`config.mk`:
```
export PLATFORM = asap7
export DESIGN_NAME = alp_muldiv_seq
export DESIGN_NICKNAME = d
export VERILOG_FILES = /design/src/rtl/alp_pkg.sv /design/src/rtl/alp_muldiv_opsel.sv /design/src/rtl/alp_muldiv_seq.sv
export SDC_FILE = /design/constraint.sdc
export NUM_CORES = 1
export LEC_CHECK = 0
export BUFFER_PORTS_ARGS = -buffer_cell BUFx2_ASAP7_75t_R
export CAP_MARGIN = 20
export CORE_ASPECT_RATIO = 1.1
export CORE_MARGIN = 2
export CORE_UTILIZATION = 30
export CORNER = BC
export CTS_CLUSTER_DIAMETER = 10
export DETAILED_ROUTE_END_ITERATION = 16
export PLACE_DENSITY = 0.53
export SLEW_MARGIN = 20
export SYNTH_ARGS = -nofsm -noshare
export SYNTH_HDL_FRONTEND = slang
export SYNTH_SLANG_ARGS = --single-unit
```
`constraint.sdc`:
```
# times in ps, capacitances in fF
create_clock -name clk_h -period 189 [get_ports clk_h]
set_input_delay 9.45 -clock clk_h [delete_from_list [all_inputs] [get_ports clk_h]]
set_output_delay 9.45 -clock clk_h [all_outputs]
set_load 0.5 [all_outputs]
```
`src/rtl/alp_pkg.sv`:
```
// ---------------------------------------------------------------------------
// alp_pkg
// Shared definitions for the ALP data-path slice control logic.
//   - ALU function codes driven on alu_h.
//   - Step sequencer state encoding.
// ---------------------------------------------------------------------------
package alp_pkg;

    // ALU function codes
    localparam logic [3:0] ALU_SUB     = 4'b0000;
    localparam logic [3:0] ALU_SUB_BCD = 4'b0001;
    localparam logic [3:0] ALU_SUB_SR  = 4'b0010;
    localparam logic [3:0] ALU_SUB_SL  = 4'b0011;
    localparam logic [3:0] ALU_ADD     = 4'b0100;
    localparam logic [3:0] ALU_ADD_BCD = 4'b0101;
    localparam logic [3:0] ALU_ADD_SR  = 4'b0110;
    localparam logic [3:0] ALU_ADD_SL  = 4'b0111;
    localparam logic [3:0] ALU_AND     = 4'b1000;
    localparam logic [3:0] ALU_OR      = 4'b1001;
    localparam logic [3:0] ALU_AND_SR  = 4'b1010;
    localparam logic [3:0] ALU_AND_SL  = 4'b1011;
    localparam logic [3:0] ALU_SUB_BA  = 4'b1100;
    localparam logic [3:0] ALU_XOR     = 4'b1101;
    localparam logic [3:0] ALU_ANDNOT  = 4'b1110;
    localparam logic [3:0] ALU_NOTAND  = 4'b1111;

    // Sequencer states
    typedef enum logic [2:0] {
        ST_IDLE  = 3'd0,
        ST_MSTEP = 3'd1,
        ST_DSTEP = 3'd2,
        ST_DFIX  = 3'd3,
        ST_DONE  = 3'd4
    } state_e;

endpackage

```
`src/rtl/alp_muldiv_opsel.sv`:
```
// ---------------------------------------------------------------------------
// alp_muldiv_opsel
// Combinational decode of sequencer state, step count and slice status into
// the per-cycle ALU control word. Stall gating is applied by the parent.
// Ports:
//   state       in   current sequencer state
//   cnt         in   current step index
//   q_lsb_h     in   multiplier bit in Q LSB (selects add / skip)
//   alu_sign_h  in   sign of previous ALU result (steers add/sub in divide)
//   alu_h       out  ALU function code
//   pass_a_h    out  pass-A qualifier
//   b_zero_h    out  zero the B operand
//   q_shift_h   out  shift Q this cycle
//   q_bit_h     out  bit shifted into Q
// ---------------------------------------------------------------------------
module alp_muldiv_opsel
    import alp_pkg::*;
#(
    parameter int CW = 6
) (
    input  state_e          state,
    input  logic [CW-1:0]   cnt,
    input  logic            q_lsb_h,
    input  logic            alu_sign_h,
    output logic [3:0]      alu_h,
    output logic            pass_a_h,
    output logic            b_zero_h,
    output logic            q_shift_h,
    output logic            q_bit_h
);

    always_comb begin
        // NOTE: every output gets a default first, so no path through the
        // case below can leave a value unassigned and infer a latch.
        alu_h     = ALU_OR;
        pass_a_h  = 1'b1;
        b_zero_h  = 1'b0;
        q_shift_h = 1'b0;
        q_bit_h   = 1'b0;

        case (state)
            ST_MSTEP: begin
                // Shift-and-add: add B only when the multiplier bit is 1.
                alu_h     = ALU_ADD_SR;
                pass_a_h  = 1'b0;
                b_zero_h  = ~q_lsb_h;
                q_shift_h = 1'b1;
            end
            ST_DSTEP: begin
                pass_a_h = 1'b0;
                if (cnt == '0) begin
                    // First step always subtracts; no quotient bit exists yet.
                    alu_h = ALU_SUB_SL;
                end else begin
                    // Non-restoring: a negative partial remainder is added back
                    // on the next step instead of being restored.
                    alu_h     = alu_sign_h ? ALU_ADD_SL : ALU_SUB_SL;
                    q_shift_h = 1'b1;
                    q_bit_h   = ~alu_sign_h;
                end
            end
            ST_DFIX: begin
                // Final quotient bit, plus remainder restore if it went negative.
                q_shift_h = 1'b1;
                q_bit_h   = ~alu_sign_h;
                if (alu_sign_h) begin
                    alu_h    = ALU_ADD;
                    pass_a_h = 1'b0;
                end
            end
            default: ; // IDLE and DONE pass A unchanged
        endcase
    end

endmodule

```
`src/rtl/alp_muldiv_seq.sv`:
```
// ---------------------------------------------------------------------------
// alp_muldiv_seq
// Multi-cycle step sequencer for unsigned shift-and-add multiply and
// non-restoring divide on the ALP data-path slice.
// Ports:
//   clk_h       in   clock, rising edge
//   reset_h     in   asynchronous active-high reset
//   start_h     in   start request (sampled in IDLE only)
//   op_div_h    in   0 = multiply, 1 = divide (sampled with start_h)
//   stall_h     in   freeze the sequencer this cycle
//   abort_h     in   abandon operation, return to IDLE
//   q_lsb_h     in   multiplier bit in Q LSB
//   alu_sign_h  in   sign of previous ALU result
//   alu_h       out  ALU function code
//   bcd_op_l    out  BCD select (active low, tied inactive)
//   pass_a_h    out  pass-A qualifier
//   b_zero_h    out  zero the B operand
//   q_shift_h   out  shift Q this cycle
//   q_bit_h     out  bit shifted into Q
//   busy_h      out  operation in progress
//   done_h      out  one-cycle completion pulse
// ---------------------------------------------------------------------------
module alp_muldiv_seq
    import alp_pkg::*;
#(
    parameter int STEPS = 32,
    parameter int CW    = 6
) (
    input  logic        clk_h,
    input  logic        reset_h,
    input  logic        start_h,
    input  logic        op_div_h,
    input  logic        stall_h,
    input  logic        abort_h,
    input  logic        q_lsb_h,
    input  logic        alu_sign_h,
    output logic [3:0]  alu_h,
    output logic        bcd_op_l,
    output logic        pass_a_h,
    output logic        b_zero_h,
    output logic        q_shift_h,
    output logic        q_bit_h,
    output logic        busy_h,
    output logic        done_h
);

    state_e          state;
    logic [CW-1:0]   cnt;
    logic [3:0]      alu_hold;
    logic            pass_hold;

    logic [3:0]      dec_alu;
    logic            dec_pass;
    logic            dec_shift;
    logic            stalled;
    logic            last_step;

    alp_muldiv_opsel #(.CW(CW)) u_opsel (
        .state      (state),
        .cnt        (cnt),
        .q_lsb_h    (q_lsb_h),
        .alu_sign_h (alu_sign_h),
        .alu_h      (dec_alu),
        .pass_a_h   (dec_pass),
        .b_zero_h   (b_zero_h),
        .q_shift_h  (dec_shift),
        .q_bit_h    (q_bit_h)
    );

    assign stalled   = stall_h && (state != ST_IDLE);
    assign last_step = (cnt == CW'(STEPS - 1));

    // A stalled cycle repeats the previous function so the slice sees a
    // stable control word; Q must not move while frozen.
    assign alu_h     = stalled ? alu_hold  : dec_alu;
    assign pass_a_h  = stalled ? pass_hold : dec_pass;
    assign q_shift_h = dec_shift & ~stalled;
    assign bcd_op_l  = 1'b1;
    assign busy_h    = (state != ST_IDLE);
    assign done_h    = (state == ST_DONE) && !stall_h;

    // NOTE: sequential state uses non-blocking assignments only, so every
    // register samples pre-edge values regardless of statement order.
    always_ff @(posedge clk_h or posedge reset_h) begin
        if (reset_h) begin
            state     <= ST_IDLE;
            cnt       <= '0;
            alu_hold  <= ALU_OR;
            pass_hold <= 1'b1;
        end else begin
            alu_hold  <= alu_h;
            pass_hold <= pass_a_h;

            if (abort_h) begin
                state <= ST_IDLE;
                cnt   <= '0;
            end else begin
                case (state)
                    ST_IDLE: begin
                        if (start_h) begin
                            state <= op_div_h ? ST_DSTEP : ST_MSTEP;
                            cnt   <= '0;
                        end
                    end
                    ST_MSTEP: begin
                        if (!stall_h) begin
                            if (last_step) begin
                                state <= ST_DONE;
                                cnt   <= '0;
                            end else begin
                                cnt <= cnt + 1'b1;
                            end
                        end
                    end
                    ST_DSTEP: begin
                        if (!stall_h) begin
                            if (last_step) begin
                                state <= ST_DFIX;
                                cnt   <= '0;
                            end else begin
                                cnt <= cnt + 1'b1;
                            end
                        end
                    end
                    ST_DFIX: begin
                        if (!stall_h) state <= ST_DONE;
                    end
                    ST_DONE: begin
                        if (!stall_h) state <= ST_IDLE;
                    end
                    default: begin
                        state <= ST_IDLE;
                        cnt   <= '0;
                    end
                endcase
            end
        end
    end

endmodule
```
==> key figures, run 1 <==
Outcome
  • Status: finished, final reports clean

Finish
  • Share of cells above drive strength 1: approximately two fifths
  • Commonest non-fill, non-tap cell in the layout: BUFx3
  • Most frequent cells in the layout: 19 x BUFx3, 18 x BUFx2, 15 x TIEHIx1
  • Final net count: between 150 and 200
  • Layout filler cell count: 251
  • Area delta synth->final: 32.1%
  • Reg area: ~5.3 µm²
  • Area of the multi-input gates: 8.28 µm²
  • Ant. Diodes: 0
  • Fin util: between 40% and 50%

Detailed routing
  • DR iter-0 viols: between 40 and 50
  • Final ANT Viol Nets: 0
  • Post-route DRC: 0
  • Mean routed wirelength per cell: approximately 1.5 µm
  • WL final: between 300 and 400 µm
  • Total number of vias: 1257
  • Vias/cell: 5.93
  • DR pass1 iterations: 2

Power
  • Pint: 436 µW
  • Net Sw Frac: around two fifths
  • Pleak: roughly 11 nW
  • Peak VDD IR: ~6100 µV
  • Clock share of power: about 11%
  • PD cells: 36800 mW/mm²
  • Sequential Power Share: about a fifth
  • Psw: ~290 µW
  • Logic pwr share: around 67%

Synth
  • Syn_area_per_cell: approximately 0.13 µm²
  • YS warnings: 1
  • Yosys reg bits: 14
  • Mapped Area: between 10 and 15 µm²
  • Post-synth ARST share: 100%
  • Gate Count Post-Synth: about 110
  • Register area share after synthesis: a little over a third
  • Synth cell types: 32
  • Ys flop type: DFFASRHQNx1

STA
  • Post-route minimum period: approximately 190 ps
  • Final Skew: 2.48 ps
  • Final setup viols: 0
  • Worst Hold Slack: 1.71 ps
  • Fmax: 5320 MHz
  • Final hold violation count: 0
  • RSZ-0062 raised after global routing: yes
  • Slew @ Worst Pin: between 90 and 100 ps
  • Worst slew margin: around 70%
  • Slew Limit Fails: 0
  • Post-route clock period utilization: between 90 and 100%
  • Setup ws final: 0.974 ps

CTS
  • Worst-Skew Late Latency: between 30 and 40 ps
  • CTS tree: done
  • Clock buffer depth: 2
  • TritonCTS Buffers: 3
  • Root Driver: BUFx2
  • H-Tree Depth: 1
  • Clock Pin Slew Worst Setup and Hold Paths: about 20 ps
  • Clock sinks: 14

Worst setup path
  • Crit path max-delay family: flip-flops
  • Slowest cell on the critical path: DFFASRHQNx1
  • Capturing point of the worst reg2reg path: cnt[1]
  • Crit path from: state[1]
  • Crit path largest cell delay: 51 ps
  • CP endpoint kind: output pin
  • CP cell instances: BUFx3 -> OR3x1 -> AO21x1 -> NAND2x1 -> AO21x1 -> BUFx3
  • Setup crit start kind: flop
  • CP bufs+invs: 2
  • FF-to-FF path depth: 5
  • Crit path arrival time: roughly 180 ps
  • Crit-path max FO: 5
  • R2R Setup Slk: approximately 9.5 ps
  • Reg2Reg Launch Point: state[1]
  • Crit path to: alu_h[3]
  • Stages on worst setup path: 6
  • Critical path type: reg2out
  • CP required: about 180 ps

Worst hold path
  • Hold Path Class: in2reg

Floorplanning
  • Row count: 26
  • Die width: between 10 and 15 µm
  • Core area: approximately 47 µm²
  • Height of the die: about 11 µm
  • Initial Util: about 32%
  • Die area: roughly 120 µm²
  • I/O pins: 19

Flow run
  • # Max-Cap Violations: 0

Global route
  • Gr usage total: approximately 3.2%
  • Largest net degree at the start of global routing: 19
  • Number of global-route vias before repair: approximately 1100
  • First-pass GRT wire length: between 500 and 600 µm
  • Congestion Overflow GR: 0

Placement
  • Placement Setup Slack: around 16 ps
  • IO Port Bufs: 17
  • HPWL Detailed: around 250 µm
  • Routability cong.: ~0.53
==> worst min-delay path, cell delays in order <==
cell and delay (ps):
BUFx2 15, OR3x1 15, OAI21x1 7
==> metrics by stage <==
stage	total power, mW	setup TNS (ps)	cell area (µm²)	cells
floorplan	0.508	0	15.6	128
global placement	0.595	0	18.3	197
detailed placement	0.597	0	18.3	197
CTS	0.715	0	19.5	211
global route	0.758	-8.12	19.8	212
finish	0.728	0	19.8	212
==> synthesized netlist by cell type, types with 2 or more instances <==
library cell	number	area [µm²]
DFFASRHQNx1	14	5.31
INVx1	14	0.612
AO21x1	7	0.612
AND3x1	6	0.525
AO32x1	6	0.700
NOR2x1	6	0.525
OR3x1	6	0.525
AND2x2	5	0.437
AND4x1	5	0.510
NAND2x1	5	0.437
OA211x2	4	0.467
OAI21x1	4	0.467
OR4x1	4	0.408
AOI21x1	3	0.350
BUFx2	3	0.219
BUFx6f	3	0.437
AND5x1	2	0.233
INVx2	2	0.117
OA21x2	2	0.204
==> how the worst min path moves through the flow <==
stage,cells past startpoint,to,startpoint
after floorplan,1,alu_hold[1],reset_h
after global placement,2,cnt[1],reset_h
after detailed placement,2,cnt[1],reset_h
after CTS,3,state[2],abort_h
after global routing,3,state[2],abort_h
final,3,state[2],abort_h
==> power by group through the flow <==
| stage | Combinational (mW) | Sequential, mW | Clock, mW |
|---|---|---|---|
| floorplan | 0.339 | 0.168 | 0 |
| global route | 0.512 | 0.158 | 0.0869 |
| detailed placement | 0.435 | 0.162 | 0 |
| global placement | 0.433 | 0.161 | 0 |
| finish | 0.489 | 0.156 | 0.0830 |
| CTS | 0.474 | 0.156 | 0.0841 |
==> registers in the layout, indices dropped and copies added, names as in the netlist <==
| register | cells |
|---|---|
| cnt | 6 |
| alu_hold | 4 |
| state | 3 |
| pass_hold | 1 |
==> repair_timing <==
item                       in CTS  in global routing
hold buffers                    1                  0
setup endpoints to repair       3                  7
gates resized for setup         1                  5
hold endpoints to repair       11                  0
pin swaps                       0                  4
setup buffers                   9                  1
==> area by class of cell <==
cell class / instances / area share (%)
multi-input combinational: 76 / 41.9
inverter: 16 / 3.68
tie: 15 / 3.32
tap: 52 / 7.66
timing repair buffer: 35 / 14.7
sequential: 14 / 26.8
clock buffer: 4 / 1.99
==> layer usage <==
metal | wire (µm) | GRT usage [%] | share of wire (%) | vias up
M1 | - | - | - | 488
M2 | 136 | 7.35 | 42 | 673
M3 | 148 | 5.93 | 46 | 86
M4 | 27 | 1.17 | 8.4 | 10
M5 | 11 | 1.11 | 3.4 | 0
M6 | 0 | 0 | 0 | 0
M7 | 0 | 0 | 0 | -
==> cells by family (layout without fill, tap and decap cells) <==
group	count (synthesis)	count (layout)	synth area share, %
AOI/OAI and AO/OA	33	33	26.7
xor gates and xnor gates	1	1	1.07
buffers and inverters	23	55	9.83
DFF	14	14	35.4
other	1	15	0.292
and+or+nand+nor	42	42	26.7
Power figures use the tool's default switching activity.
==> run 2, diff against run 1 <==
==> constraint.sdc (replaced) <==
# times in ps, capacitances in fF
create_clock -name clk_h -period 205 [get_ports clk_h]
set_input_delay 0 -clock clk_h [delete_from_list [all_inputs] [get_ports clk_h]]
set_output_delay 0 -clock clk_h [all_outputs]
set_load 0.5 [all_outputs]
==> run 2 against run 1 <==
Power decreased by 15%. Largest power group unchanged. Sequential cell count stayed put. Count of clock-buffer cells in the layout is the same. Sequential share of layout area up 1.3 points. First-iteration DRC count grew 4.7%. Utilization fell by 1.9 points. Register-to-register slack better by 17 ps.
==> key figures, run 2 (synthesis gave the netlist of run 1 again) <==
STA
  • Worst slew margin: between 60% and 70%
  • Final Skew: between 1.5 and 2 ps
  • Slew Limit Fails: 0
  • Fmax: about 5200 MHz
  • Post-route clock period utilization: between 90% and 100%
  • Post-route setup TNS: 0 ps
  • Post-route minimum period: around 190 ps
  • RSZ-0062 raised after global routing: no
  • Final setup viols: 0
  • Slew @ Worst Pin: 97.4 ps
  • Final hold violation count: 0

Worst setup path
  • Crit path arrival time: between 150 and 200 ps
  • CP required: between 200 and 250 ps
  • Crit path max-delay family: flip-flops
  • Crit path largest cell delay: 51 ps
  • Crit-path max FO: 12
  • R2R Setup Slk: roughly 27 ps
  • Slowest cell on the critical path: DFFASRHQNx1
  • CP endpoint kind: output pin
  • CP bufs+invs: 2
  • CP cell instances: BUFx3 -> OR3x1 -> AO21x1 -> NAND2x1 -> AO21x1 -> BUFx2
  • Most used cell, CP: AO21x1
  • Setup crit start kind: flop
  • Critical path type: reg2out

Finish
  • Commonest non-fill, non-tap cell in the layout: BUFx2
  • Reg with most FFs: cnt
  • Registers with the most flip-flops: cnt (6), alu_hold (4), state (3)
  • Most frequent cells in the layout: 25 x BUFx2, 15 x TIEHIx1, 14 x INVx1, 14 x DFFASRHQNx1, 7 x AO21x1
  • Area delta synth->final: 26.1%
  • Share of cells above drive strength 1: between 30% and 40%
  • Max reg flops: 6
  • Ant. Diodes: 0
  • Final net count: 162
  • Post-route cell area: ~19 µm²

Floorplanning
  • Row count: 26
  • Core area: around 47 µm²
  • Height of the die: 11.4 µm
  • Die width: approximately 11 µm
  • Initial Util: between 30% and 40%
  • I/O pins: 19
  • Die area: between 100 and 150 µm²

CTS
  • CTS tree: done
  • Clock sinks: 14
  • Root Driver: BUFx2
  • Post-CTS sizing: 0
  • Worst-Skew Late Latency: 32 ps
  • Clock Pin Slew Worst Setup and Hold Paths: 20 ps
  • H-Tree Depth: 1
  • TritonCTS Buffers: 3
  • Clock buffer depth: 2

Detailed routing
  • Final ANT Viol Nets: 0
  • Vias/cell: between 5 and 6
  • DR pass1 iterations: 2
  • Total number of vias: ~1200
  • WL M4: between 20 and 30 µm
  • Mean routed wirelength per cell: around 1.6 µm
  • Uppermost layer routed: M5
  • WL M3: approximately 150 µm
  • DR iter-0 viols: between 40 and 50
  • Wl on M2: between 100 and 150 µm
  • Post-route DRC: 0
  • WL final: 336 µm

Placement
  • IO Port Bufs: 17
  • HPWL Detailed: about 260 µm
  • Area post-placement: ~18 µm²
  • Routability cong.: around 0.54

Power
  • Pleak: roughly 9.3 nW
  • PD cells: approximately 33000 mW/mm²
  • Peak VDD IR: 4990 µV
  • Power consumption: slightly above 600 µW

Global route
  • Number of global-route vias before repair: about 1100
  • First-pass GRT wire length: 538 µm
  • Gr usage total: 3.33%
  • Largest net degree at the start of global routing: 19
  • Congestion Overflow GR: 0

Worst hold path
  • Hold Path Class: in2reg

Outcome
  • Status: finished, final reports clean

Flow run
  • # Max-Cap Violations: 0
## run 2: area by class of cell
type                    instances  area, µm²
inverters                      16      0.729
multi-input cells              76       8.15
clock buffers                   4      0.394
flip-flops and latches         14       5.31
fillers                       248       27.7
tie cells                      15      0.656
well taps                      52       1.52
repair buffers                 28       2.13
## run 2: tightest hold or removal path, stage by stage
cell and delay (ps):
BUFx2 10, BUFx2 17, OR3x1 15, OAI21x1 7
## run 2: what timing repair did
item                                   in CTS  in global routing
setup buffers                               0                  0
hold buffers                                5                  0
endpoints found under the hold margin      17                  0
## run 2: routing by layer
layer  vias to the layer above  global-route usage (%)
M7                           -                       0
M6                           0                       0
M5                           0                   0.982
M4                          10                    1.17
M3                          60                    5.93
M2                         670                    8.25
M1                         474                       -
## run 2: final timing paths
path / end / cells after the start / startpoint
max: pass_a_h / 6 / state[0]
min: state[2] / 4 / abort_h
max reg2reg: state[0] / 5 / state[2]
min reg2reg: cnt[5] / 1 / cnt[5]
max in group asynchronous: alu_hold[0] / 4 / reset_h
min in group asynchronous: cnt[3] / 4 / reset_h
## run 2: power by group
part	switching [mW]	leakage, nW	internal, mW
Combinational	0.211	7.49	0.188
Sequential	0.0182	1.52	0.127
Clock	0.0357	0.283	0.0416
## run 2: through the flow
stage	setup slack, ps	utilization [%]	hold slack, ps	cells
after detailed placement	29.8	38.9	24.6	196
after global routing	7.92	40.5	4.52	205
after CTS	13.6	40.5	2.91	205
after global placement	32.8	38.9	24.2	196
after floorplan	38.7	-	5.39	128
final	13.0	40.5	3.56	205
==> run 3, diff against run 2 <==
Settings changed: ABC_AREA set to 1, PLACE_DENSITY 0.53 to 0.52.
==> run 3 against run 2 <==
Register-to-register slack got worse by 15 ps. Critical path type is now reg2reg. Largest power group unchanged. Combinational power rose by 51%. Clock power is 1% higher. Hold slack worse by 1.8 ps. Design area grew 13%. Synthesized cell count rose by 13%. Critical endpoint is now state[1]. Sequential power increased by 10%.
==> key figures, run 3 <==
Outcome
  • Status: finished, final reports clean

Worst setup path
  • Stages on worst setup path: 8
  • Crit path largest cell delay: 55 ps
  • Crit path arrival time: ~210 ps
  • CP cell instances: BUFx3 -> BUFx6f -> NAND2x2 -> XOR2x2 -> AOI21x1 -> INVx2 -> OAI21x1 -> NAND2x1
  • CP endpoint kind: flop
  • Slowest cell on the critical path: DFFASRHQNx1
  • CP bufs+invs: 3
  • Critical path type: reg2reg
  • Setup crit start kind: flop
  • Crit-path max FO: 4
  • CP required: about 230 ps
  • FF-to-FF path depth: 8
  • Crit path max-delay family: flip-flops

Synth
  • YS warnings: 1
  • Area share of the largest cell type after synthesis: 31.4%
  • Post-synth ARST share: 100%
  • Gate Count Post-Synth: around 130
  • Yosys reg bits: 14
  • Synth cell types: 25
  • Syn_area_per_cell: between 0.1 and 0.15 µm²
  • Top post-synthesis cells by area: DFFASRHQNx1 31%, OAI21x1 10%, NOR2x1 7.3%
  • Most common cell in the synthesized netlist: INVx1
  • Mapped Area: roughly 17 µm²
  • Yosys top cell by area: DFFASRHQNx1
  • Register area share after synthesis: 31.4%
  • Most instantiated cells after synthesis: 16 x INVx1, 15 x OAI21x1, 14 x DFFASRHQNx1, 14 x NOR2x1, 12 x NAND2x1
  • Ys flop type: DFFASRHQNx1

Floorplanning
  • Die width: around 11 µm
  • Row count: 28
  • Die area: around 130 µm²
  • Initial Util: about a third
  • Core area: roughly 53 µm²
  • I/O pins: 19
  • Height of the die: 11.9 µm

CTS
  • H-Tree Depth: 1
  • Root Driver: BUFx2
  • TritonCTS Buffers: 3
  • Clock Pin Slew Worst Setup and Hold Paths: ~19 ps
  • CTS tree: done
  • Clock buffer depth: 2
  • Worst-Skew Late Latency: roughly 32 ps
  • Clock sinks: 14

Placement
  • IO Port Bufs: 17
  • Routability cong.: 0.562
  • Placement Setup Slack: 12.0 ps
  • HPWL Detailed: about 280 µm
  • Area post-placement: around 20 µm²

Power
  • PD cells: 39400 mW/mm²
  • Peak VDD IR: ~7100 µV
  • Pleak: 11.2 nW

Worst hold path
  • Hold Path Class: in2reg
  • Worst hold path depth: 4

STA
  • Worst slew margin: ~70%
  • RSZ-0062 raised after global routing: no
  • Setup ws final: approximately 12 ps
  • Fmax: about 5200 MHz
  • Slew @ Worst Pin: 96.6 ps
  • Slew Limit Fails: 0
  • Final Skew: 2.62 ps
  • Post-route minimum period: 193 ps
  • Worst Hold Slack: about 1.8 ps
  • Final hold violation count: 0
  • Post-route setup TNS: 0 ps
  • Final setup viols: 0
  • Post-route clock period utilization: a little over nine tenths

Finish
  • Share of cells above drive strength 1: a little over a third
  • Commonest non-fill, non-tap cell in the layout: BUFx2
  • Ant. Diodes: 0
  • Registers with the most flip-flops: cnt (6), alu_hold (4), state (3)
  • Most frequent cells in the layout: 25 x BUFx2, 16 x INVx1, 15 x OAI21x1, 15 x TIEHIx1
  • Fin util: approximately 40%
  • Final net count: 182
  • Area delta synth->final: 26.3%
  • Max reg flops: 6
  • Post-route cell area: between 20 and 25 µm²
  • Reg with most FFs: cnt

Global route
  • Number of global-route vias before repair: about 1200
  • First-pass GRT wire length: 538 µm
  • Gr usage total: 3.22%
  • Congestion Overflow GR: 0
  • Largest net degree at the start of global routing: 15

Detailed routing
  • Vias/cell: between 5 and 6
  • Post-route DRC: 0
  • WL final: about 330 µm
  • DR iter-0 viols: 3
  • Mean routed wirelength per cell: between 1 and 1.5 µm
  • Final ANT Viol Nets: 0
  • Total number of vias: approximately 1200
  • DR pass1 iterations: 2

Flow run
  • # Max-Cap Violations: 0
run 3: cell count changes after synthesis, moves of 3 or more:
cell,before,now
NAND2x1,5,12
NAND3x1,0,6
INVx2,2,6
OA21x2,2,5
OR3x1,6,0
AOI21x1,3,7
AND4x1,5,1
AND3x1,6,1
OR4x1,4,0
NOR2x1,6,14
OA211x2,4,0
AO32x1,6,0
NAND2x2,0,4
OAI21x1,4,15
run 3: cell type report:
class | count | area, µm²
fillers | 299 | 32.1
repair buffers | 31 | 2.45
clock buffers | 4 | 0.394
flip-flops and latches | 14 | 5.31
inverters | 23 | 1.17
tie cells | 15 | 0.656
multi-input cells | 86 | 9.72
well taps | 56 | 1.63
run 3: stage by stage:
stage                     std cells  power (mW)
after global routing            229       0.880
final                           229       0.840
after floorplan                 143       0.645
after CTS                       225       0.828
after detailed placement        215       0.741
after global placement          215       0.738
run 3: power breakdown:
group          leakage, nW  switching, mW  internal, mW  total, mW
combinational         9.45          0.348         0.253      0.601
sequential            1.51         0.0234         0.137      0.160
clock                0.283         0.0365        0.0416     0.0781
run 3: final timing paths:
kind                       slack [ps]   startpoint          end
setup reg to reg                   12     state[1]     state[1]
hold reg to reg                    38  alu_hold[2]  alu_hold[2]
hold / removal                      2      abort_h     state[2]
min in group asynchronous          10      reset_h       cnt[0]
max in group asynchronous         152      reset_h    pass_hold
setup / recovery                   12     state[1]     state[1]
run 3: kinds of logic after synthesis:
group | share of synthesized area, %
and+or+nand+nor | 31.7
AOI/OAI and AO/OA | 22.7
buffers and inverters | 11.1
DFF | 31.4
xor gates and xnor gates | 2.85
other | 0.259
run 3: tightest hold or removal path, cell delays in order:
cell	delay, ps
BUFx2	17
NOR2x1	12
NAND3x1	12
NAND2x1	6
run 3: timing repair:
item / CTS / global route
hold buffers: 4 / 1
gates resized for setup: 0 / 1
setup endpoints to repair: 5 / 3
hold endpoints to repair: 13 / 4
pin swaps: 0 / 0
setup buffers: 2 / 3
run 3: layer usage:
layer  up-vias  wire (µm)  GRT usage (%)
M1         477          -              -
M2         654        127           6.35
M3          35        178           6.97
M4          18         12           1.19
M5           0         12           1.01
M6           0          0              0
M7           -          0              0
